### config.mk
export PLATFORM = asap7
export DESIGN_NAME = logic_serial_ctrl
export DESIGN_NICKNAME = d
export VERILOG_FILES = /design/src/rtl/logic_serial_ctrl.sv
export SDC_FILE = /design/constraint.sdc
export NUM_CORES = 1
export LEC_CHECK = 0
export BUFFER_PORTS_ARGS = -buffer_cell BUFx2_ASAP7_75t_R
export CORE_MARGIN = 1
export CORE_UTILIZATION = 60
export CORNER = BC
export CTS_BUF_LIST = BUFx16f_ASAP7_75t_R
export DETAILED_ROUTE_END_ITERATION = 8
export PLACE_DENSITY = 0.88
export SLEW_MARGIN = 20
export SYNTH_ARGS = -nofsm -noshare
export SYNTH_HDL_FRONTEND = slang
export SYNTH_SLANG_ARGS = --single-unit
### constraint.sdc
# times in ps, capacitances in fF
create_clock -name clk -period 468 [get_ports clk]
set_input_delay 93.6 -clock clk [delete_from_list [all_inputs] [get_ports clk]]
set_output_delay 93.6 -clock clk [all_outputs]
set_load 1 [all_outputs]
### src/rtl/logic_serial_ctrl.sv
// rtl/logic_serial_ctrl.sv - bit-serial sequencer driving a shared 1-bit logic slice
// Accepts an operand pair, streams it LSB-first through the slice, and returns the assembled result.
module logic_serial_ctrl #(
  parameter int WIDTH = 32
) (
  input  logic             clk,
  input  logic             rst_n,
  input  logic             start_valid,
  output logic             start_ready,
  input  logic [WIDTH-1:0] op_a,
  input  logic [WIDTH-1:0] op_b,
  input  logic [1:0]       op_sel,
  output logic             lu_a,
  output logic             lu_b,
  output logic [1:0]       lu_sel,
  input  logic             lu_e,
  output logic             result_valid,
  input  logic             result_ready,
  output logic [WIDTH-1:0] result,
  output logic             result_zero,
  output logic             busy
);

  localparam int CW = $clog2(WIDTH);
  localparam logic [CW-1:0] LAST = CW'(WIDTH - 1);

  typedef enum logic [1:0] {IDLE, RUN, DONE} state_e;

  state_e           state_q, state_d;
  logic [WIDTH-1:0] a_q, a_d;
  logic [WIDTH-1:0] b_q, b_d;
  logic [WIDTH-1:0] res_q, res_d;
  logic [1:0]       sel_q, sel_d;
  logic [CW-1:0]    cnt_q, cnt_d;

  always_ff @(posedge clk or negedge rst_n) begin
    if (!rst_n) begin
      state_q <= IDLE;
      a_q     <= '0;
      b_q     <= '0;
      res_q   <= '0;
      sel_q   <= '0;
      cnt_q   <= '0;
    end else begin
      state_q <= state_d;
      a_q     <= a_d;
      b_q     <= b_d;
      res_q   <= res_d;
      sel_q   <= sel_d;
      cnt_q   <= cnt_d;
    end
  end

  always_comb begin
    state_d      = state_q;
    a_d          = a_q;
    b_d          = b_q;
    res_d        = res_q;
    sel_d        = sel_q;
    cnt_d        = cnt_q;
    start_ready  = 1'b0;
    result_valid = 1'b0;
    lu_a         = 1'b0;
    lu_b         = 1'b0;
    lu_sel       = 2'b00;
    case (state_q)
      IDLE: begin
        start_ready = 1'b1;
        if (start_valid) begin
          a_d     = op_a;
          b_d     = op_b;
          sel_d   = op_sel;
          cnt_d   = '0;
          res_d   = '0;
          state_d = RUN;
        end
      end
      RUN: begin
        lu_a   = a_q[0];
        lu_b   = b_q[0];
        lu_sel = sel_q;
        a_d    = a_q >> 1;
        b_d    = b_q >> 1;
        // Slice output enters at the MSB so bit i settles at position i after WIDTH shifts.
        res_d  = {lu_e, res_q[WIDTH-1:1]};
        if (cnt_q == LAST) begin
          cnt_d   = '0;
          state_d = DONE;
        end else begin
          cnt_d = cnt_q + CW'(1);
        end
      end
      DONE: begin
        result_valid = 1'b1;
        if (result_ready) begin
          state_d = IDLE;
        end
      end
      default: state_d = IDLE;
    endcase
  end

  assign result      = res_q;
  assign result_zero = ~|res_q;
  assign busy        = (state_q != IDLE);

endmodule

==> reports/metrics.yaml, run 1 <==
outcome: "completed"
ys_seq_area_share_pct: 52.3
fin_skew_ps: 5.78
cts_sinks: 105
gp_congestion: 0.576
wl_per_cell_um: 1.96
synth_common_cells: "DFFASRHQNx1 (105), INVx1 (103), AOI21x1 (61), OA211x2 (61), OR3x1 (61)"
overflow: 0
drt_iter0_markers: 304
drv_slew: 0
yosysTopAreaCellShare_pct: 52.3
cts_buffer_depth: 2
worstMarginPinSlew_ps: 175
slowest_stage: "DFFASRHQNx1"
fin_area_um2: 91.7
wl_um: 1550
critPathKind: "reg -> out"
cts-resized-gates: 0
yosysMostFrequentCell: "DFFASRHQNx1"
crit_fanout: 34
grt_pass1_wl_um: 2540
max_cap_viol_count: 0
htreeDepth: 3
holdWs_ps: 38.7
ys_warn_count: 1
grt.total_usage_pct: 10.9
drcViolationCount: 0
fin_cells: 790
synth_area_um2: 76.1
finalPower_mw: 1.81
clk_latency_ps: 40
cts_tree: "done"
core_um2: 124
setup_tns_ps: 0
start_util_pct: 61.2
die_width_um: 13.3
root_buffer: "BUFx16f"
arrival_ps: 229
std_cell_rows: 41
placed_area_um2: 88.0
via_per_inst: 7.26
antenna_cells: 0
p_leak_nw: 40.6
fillers: 575
ys_top_cells_by_area: "DFFASRHQNx1 (52%), AOI21x1 (9.3%), OA211x2 (9.3%)"
die_area_um2: 176
grt_max_degree: 67
dr_total_vias: 5734
cpPeakStageDelay_ps: 63
dp_cells: 775
path_clk_slew_ps: 16
powerDensity_nw_per_um2: 19800
io_pins: 111
die_h_um: 13.3
setup_viol: 0
synth_ff_type: "DFFASRHQNx1"
ant_nets: 0
area_growth_pct: 20.5
io_buffer_count: 110
relSlewSlack_pct: 45.2
hpwlAfterDp_um: 1030
synth_top_cell_by_area: "DFFASRHQNx1"
grt_pass1_vias: 5190
synth_cells: 517
startpoint_type: "flop"
drtPass1Iterations: 4
ctsHoldBuffers: 0
clock.fmax_mhz: 3100
rsz0062_at_grt: "no"
cts_buffers: 9
cts_setup_buffers: 0
ys_seq_elements: 105
hold_class: "reg -> reg"
synth.avg_cell_area_um2: 0.147
layout-drive-gt1-share_pct: 28.4
period_share_pct: 68.9
finalHoldViolCount: 0
crit_required_ps: 374
period_minus_slack_ps: 322
path_cells: "BUFx3 -> NAND2x1 -> NOR2x1 -> BUFx2"
endpoint_kind: "output pin"
peakVddDrop_v: 0.0108
synthArstFlopShare_pct: 100
nets: 775
synth_cell_types: 24
==> state kept, by name (all words and copies together) (netlist names) <==
register / cells
result: 32
cnt_q: 5
state_q: 2
sel_q: 2
b_q: 32
a_q: 32
==> kinds of logic after synthesis <==
| kind of cell | Yosys count | synth area share, % |
|---|---|---|
| AO/OA/AOI/OAI | 172 | 26.0 |
| buffers and inverters | 148 | 10.9 |
| flip-flops | 105 | 52.3 |
| AND/OR/NAND/NOR | 91 | 10.8 |
| other | 1 | 0.0575 |
==> worst paths after layout <==
path	to	cells past startpoint	startpoint	slack, ps
max	lu_b	4	state_q[1]	146
min	a_q[9]	1	a_q[9]	39
max reg2reg	cnt_q[1]	5	state_q[0]	214
min reg2reg	a_q[9]	1	a_q[9]	39
max in group asynchronous	a_q[20]	2	rst_n	283
min in group asynchronous	b_q[6]	1	rst_n	84
==> per-layer routing <==
metal  vias up  wire (um)  GRT usage, %
M4          75        172          3.15
M2        3103        521          25.8
M3         488        780          20.9
M5           0         70          4.24
M7           -          0             0
M1        2068          -             -
M6           0          0             0
==> placed cells by master, fill, tap and decap left out, drive strengths merged <==
cell type,instances
AND2,3
AND3,5
AND4,5
AND5,4
AO21,9
AO32,35
AOI21,61
BUF,124
CKINVDC,1
DFFASRHQN,105
INV,110
NAND2,2
NOR2,7
OA21,3
OA211,61
OAI21,3
OR2,2
OR3,61
OR4,2
TIEHI,105
==> stage by stage <==
stage	worst slack, ps	utilization (%)
CTS	149	73.8
global route	140	73.8
detailed placement	192	70.8
finish	146	73.8
floorplan	255	-
global placement	192	70.8
==> report_power, final <==
part           total [mW]  internal, mW  switching [mW]
Clock               0.327         0.185           0.142
Sequential          0.678         0.557           0.121
Combinational       0.808         0.439           0.369
Total                1.81          1.18           0.632
==> worst max-delay path, delay by kind of cell (launching register included) <==
family | cells | cell delay, ps
buffers and inverters | 2 | 56
flip-flops | 1 | 63
AND/OR/NAND/NOR | 2 | 66
==> final cells by class <==
cell class | count | area [um^2] | area share, %
Clock buffer | 9 | 2.89 | 3.15
Timing Repair Buffer | 115 | 8.57 | 9.35
Sequential cell | 105 | 39.8 | 43.4
Multi-Input combinational cell | 263 | 28.0 | 30.5
Inverter | 105 | 4.65 | 5.07
Clock inverter | 6 | 0.816 | 0.890
Tie cell | 105 | 4.59 | 5.01
Tap cell | 82 | 2.39 | 2.61
No activity file was read; power rests on OpenSTA's default activity.
==> run 2, diff against run 1 <==
--- a/config.mk
+++ b/config.mk
@@ -5,13 +5,14 @@
 export SDC_FILE = /design/constraint.sdc
 export NUM_CORES = 1
 export LEC_CHECK = 0
+export ABC_AREA = 1
 export BUFFER_PORTS_ARGS = -buffer_cell BUFx2_ASAP7_75t_R
 export CORE_MARGIN = 1
-export CORE_UTILIZATION = 60
+export CORE_UTILIZATION = 57
 export CORNER = BC
 export CTS_BUF_LIST = BUFx16f_ASAP7_75t_R
 export DETAILED_ROUTE_END_ITERATION = 8
-export PLACE_DENSITY = 0.88
+export PLACE_DENSITY = 0.84
 export SLEW_MARGIN = 20
 export SYNTH_ARGS = -nofsm -noshare
 export SYNTH_HDL_FRONTEND = slang
==> constraint.sdc (replaced) <==
# times in ps, capacitances in fF
create_clock -name clk -period 320 [get_ports clk]
set_input_delay 64 -clock clk [delete_from_list [all_inputs] [get_ports clk]]
set_output_delay 64 -clock clk [all_outputs]
set_load 1 [all_outputs]
==> run 2 against run 1 <==
Against the previous run:
- sequential share of layout area down 2.4 points
- setup slack worse by 81 ps
- largest power group unchanged
- wire length down 8.1%
- clock power up 46%
==> reports/metrics.yaml, run 2 <==
outcome: "completed"
endpoint_kind: "output pin"
grt_max_degree: 98
area_growth_pct: 19.2
peakVddDrop_v: 0.00924
io_pins: 111
m3_wirelength_um: 693
cts_tree: "done"
ctsHoldBuffers: 0
holdCritStartpoint: "op_a[31]"
cts-resized-gates: 0
cts_setup_buffers: 0
dr_total_vias: 5308
grt_pass1_wl_um: 2380
yosysTopAreaCellShare_pct: 48.8
die_width_um: 14.0
placed_area_um2: 93.4
path_clk_slew_ps: 11
synth_common_cells: "DFFASRHQNx1 (105), NAND2x1 (86), AND2x2 (64)"
m4_length_um: 151
worstSetupStartpoint: "state_q[1]"
ant_nets: 0
drv_slew: 0
finalHoldViolCount: 0
synth_area_um2: 81.5
synth.avg_cell_area_um2: 0.153
antenna_cells: 0
regToRegStartpoint: "state_q[1]"
start_util_pct: 59.1
core_um2: 138
fin_skew_ps: 4.55
critPathKind: "reg -> out"
synth_ff_type: "DFFASRHQNx1"
cts_sinks: 105
drt_iter0_markers: 112
ys_seq_elements: 105
yosysMostFrequentCell: "DFFASRHQNx1"
nets: 801
top_usage_layer: "M2"
htreeDepth: 3
post-route-util_pct: 70.4
p_leak_nw: 46.7
std_cell_rows: 43
crit_fanout: 24
drcViolationCount: 0
clock.fmax_mhz: 3910
overflow: 0
layout-drive-gt1-share_pct: 40.0
period_minus_slack_ps: 255
dp_cells: 805
ys_seq_area_share_pct: 48.8
setup_tns_ps: 0
mostFrequentLayoutCell: "BUFx2"
cts_buffers: 9
arrival_ps: 191
wl_um: 1420
ys_top_cells_by_area: "DFFASRHQNx1 (49%), NAND2x1 (9.2%), AOI21x1 (8.6%)"
synth_cells: 533
powerDensity_nw_per_um2: 26200
period_share_pct: 79.8
worstMarginPinSlew_ps: 143
wl_per_cell_um: 1.73
hpwlAfterDp_um: 1010
startpoint_type: "flop"
gp_congestion: 0.541
grt.total_usage_pct: 9.37
path_cells: "NAND2x2 -> NOR2x1 -> BUFx2"
die_area_um2: 195
drtPass1Iterations: 4
setup_viol: 0
die_h_um: 14.0
clk_latency_ps: 39
cpPeakStageDelay_ps: 60
drt-m2-wl_um: 512
gr-usage-m3_pct: 18.4
synth_cell_types: 24
via_per_inst: 6.47
synth_top_cell_by_area: "DFFASRHQNx1"
slowest_stage: "DFFASRHQNx1"
ys_warn_count: 1
root_buffer: "BUFx16f"
crit_required_ps: 256
layout_common_cells: "BUFx2 (110), DFFASRHQNx1 (105), TIEHIx1 (105), NAND2x1 (86), AND2x2 (64)"
grt_use_m2_pct: 21.3
grt_pass1_vias: 5191
hold_class: "in -> reg"
max_cap_viol_count: 0
grt_util_m4_pct: 3.21
fin_cells: 821
rsz0062_at_grt: "no"
cts_buffer_depth: 2
fin_area_um2: 97.1
synthArstFlopShare_pct: 100
io_buffer_count: 110
relSlewSlack_pct: 55.2
-- run 2: cell count changes after synthesis, moves of 5 or more --
cell / before / now
BUFx12f: 0 / 5
OA21x2: 3 / 61
AO22x1: 0 / 6
BUFx2: 28 / 17
INVx1: 103 / 39
AO32x1: 35 / 0
NAND2x1: 2 / 86
AND2x2: 2 / 64
AND4x1: 5 / 0
AO22x2: 0 / 28
OA211x2: 61 / 0
OR3x1: 61 / 0
NOR2x1: 7 / 24
-- run 2: final cells by class --
class / count / area, um^2
Inverter: 43 / 1.95
Timing Repair Buffer: 117 / 8.92
Tie cell: 105 / 4.59
Sequential cell: 105 / 39.8
Fill cell: 729 / 40.8
Tap cell: 86 / 2.51
Multi-Input combinational cell: 349 / 35.6
Clock inverter: 7 / 0.860
Clock buffer: 9 / 2.89
-- run 2: stage by stage --
step	hold WS, ps	power [mW]	worst slack, ps
CTS	35.3	2.55	61.0
floorplan	45.2	1.93	126
global placement	46.3	2.05	99.2
finish	38.8	2.54	64.5
detailed placement	46.8	2.07	93.6
global route	36.5	2.63	53.4
-- run 2: worst paths after layout --
check                          end  slack (ps)  cells past startpoint
setup / recovery              lu_a          65                      3
hold / removal             a_q[31]          39                      2
setup reg to reg           b_q[26]          78                      5
hold reg to reg            a_q[31]          48                      2
max in group asynchronous   b_q[4]         189                      2
min in group asynchronous  a_q[26]          53                      1
-- run 2: power breakdown --
group	internal, mW	switching, mW
sequential	0.805	0.151
clock	0.270	0.208
combinational	0.567	0.541
total	1.64	0.900
-- run 2: logic make-up after synthesis --
| group | share of synthesized area, % |
|---|---|
| simple gates | 19.1 |
| xor+xnor | 0.197 |
| buf+inv | 7.46 |
| other cells | 0.0537 |
| flops | 48.8 |
| compound gates | 24.4 |
-- run 2: routing by layer --
layer | share of wire (%) | vias up
M2 | 36 | 2869
M7 | 0 | -
M1 | - | 2021
M3 | 49 | 344
M5 | 4.4 | 0
M6 | 0 | 0
M4 | 11 | 74
-- run 2: worst max-delay path, delay by kind of cell, from the launching register on --
family	cells	cell delay (ps)
flip-flops	1	60
buffers and inverters	1	19
AND/OR/NAND/NOR	2	71
==> run 3, diff against run 2 <==
==> constraint.sdc (replaced) <==
# times in ps, capacitances in fF
create_clock -name clk -period 250 [get_ports clk]
set_input_delay 50 -clock clk [delete_from_list [all_inputs] [get_ports clk]]
set_output_delay 50 -clock clk [all_outputs]
set_load 1 [all_outputs]
==> run 3 against run 2 <==
Against the previous run:
- sequential power rose by 28%
- register-to-register slack worse by 51 ps
- global-route usage decreased by 0.11 points
- final area about the same
- via count increased by 0.81%
- first-iteration DRC count rose by 28%
- final cell count is 0.61% higher
- non-clock buffer count up 5
- core utilization up 0.063 points
- wire length down 0.28%
- count of clock-buffer cells in the layout unchanged
==> reports/metrics.yaml, run 3 (synthesis gave the netlist of run 2 again) <==
ctsHoldBuffers: 0
setup_tns_ps: 0
wl_um: 1420
layout_common_cells: "BUFx2 (110), DFFASRHQNx1 (105), TIEHIx1 (105), NAND2x1 (86), AND2x2 (64)"
core_um2: 138
top_usage_layer: "M2"
rsz0062_at_grt: "no"
dp_cells: 810
grt_pass1_wl_um: 2370
cts_buffers: 9
cts_tree: "done"
die_area_um2: 195
fillers: 680
max_cap_viol_count: 0
die_h_um: 14.0
r2r_setup_slack_ps: 27
cts_setup_buffers: 0
cts_buffer_depth: 2
drtPass1Iterations: 3
post-route-util_pct: 70.5
grt_use_m2_pct: 20.8
io_pins: 111
antenna_cells: 0
path_clk_slew_ps: 11
clock.fmax_mhz: 4440
dr_total_vias: 5351
worstSetupStartpoint: "state_q[1]"
setup_viol: 0
fin_cells: 826
die_width_um: 14.0
p_leak_nw: 47.2
nets: 806
crit_required_ps: 200
period_share_pct: 90.1
wl_per_cell_um: 1.71
hold_class: "in -> reg"
root_buffer: "BUFx16f"
crit_end: "lu_b"
start_util_pct: 59.1
drv_slew: 0
critPathKind: "reg -> out"
relSlewSlack_pct: 54.5
period_minus_slack_ps: 225
gr-usage-m3_pct: 18.4
area_growth_pct: 19.3
std_cell_rows: 43
clk_latency_ps: 38
dp_slack_ps: 50.3
powerDensity_nw_per_um2: 33200
endpoint_kind: "output pin"
worstMarginPinSlew_ps: 145
mostFrequentLayoutCell: "BUFx2"
ant_nets: 0
hpwlAfterDp_um: 1040
crit_fanout: 17
peakVddDrop_v: 0.0118
outcome: "completed"
grt_util_m4_pct: 2.68
htreeDepth: 3
layout-drive-gt1-share_pct: 40.0
finalHoldViolCount: 0
overflow: 0
fin_skew_ps: 3.47
via_per_inst: 6.48
arrival_ps: 175
cts-resized-gates: 0
grt_pass1_vias: 5164
gp_congestion: 0.541
grt_max_degree: 98
cts_sinks: 105
rr_endpoint: "b_q[21]"
setup_slack_ps: 24.6
r2r_cells: 5
drt_iter0_markers: 143
regToRegStartpoint: "state_q[1]"
io_buffer_count: 110
startpoint_type: "flop"
drcViolationCount: 0
grt.total_usage_pct: 9.25
==> run 3: worst min-delay path by stage <==
stage	end	start	cells past startpoint	slack [ps]
3_3_place_gp	cnt_q[4]	cnt_q[4]	1	46
2_1_floorplan	a_q[0]	rst_n	0	33
4_1_cts	sel_q[1]	op_sel[1]	2	21
3_5_place_dp	b_q[31]	b_q[31]	2	47
6_report	sel_q[1]	op_sel[1]	2	25
5_1_grt	result[31]	lu_e	2	24
==> run 3: power by group <==
| part | switching, mW | leakage [nW] | internal [mW] | total [mW] |
|---|---|---|---|---|
| clock network | 0.240 | 3.15 | 0.336 | 0.575 |
| registers | 0.192 | 11.8 | 1.03 | 1.22 |
| logic | 0.699 | 32.2 | 0.733 | 1.43 |
==> run 3: per-stage QoR <==
stage / power [mW] / cell area, um^2 / hold WS (ps)
floorplan: 2.46 / 86.1 / 33.1
global placement: 2.63 / 93.9 / 46.5
detailed placement: 2.66 / 93.9 / 47.2
CTS: 3.24 / 97.2 / 20.7
global route: 3.34 / 97.2 / 23.6
finish: 3.23 / 97.2 / 25.3
==> run 3: area by class of cell <==
cell class                      instances  area, um^2  area share [%]
Multi-Input combinational cell        349        35.6            36.6
Clock buffer                            9        2.89            2.97
Inverter                               43        1.95            2.01
Timing Repair Buffer                  122        9.48            9.75
Tie cell                              105        4.59            4.72
Clock inverter                          7       0.394           0.405
Sequential cell                       105        39.8            40.9
Tap cell                               86        2.51            2.58
==> run 3: metal layers <==
| layer | part of all wire (%) | wire (um) |
|---|---|---|
| M6 | 0 | 0 |
| M7 | 0 | 0 |
| M2 | 36 | 510 |
| M3 | 50 | 702 |
| M4 | 9.7 | 137 |
| M5 | 4.7 | 66 |
==> run 3: worst max-delay path: stages (launching register included) <==
cell and delay [ps]:
DFFASRHQNx1 59, NAND2x2 42, NOR2x1 16, BUFx2 17
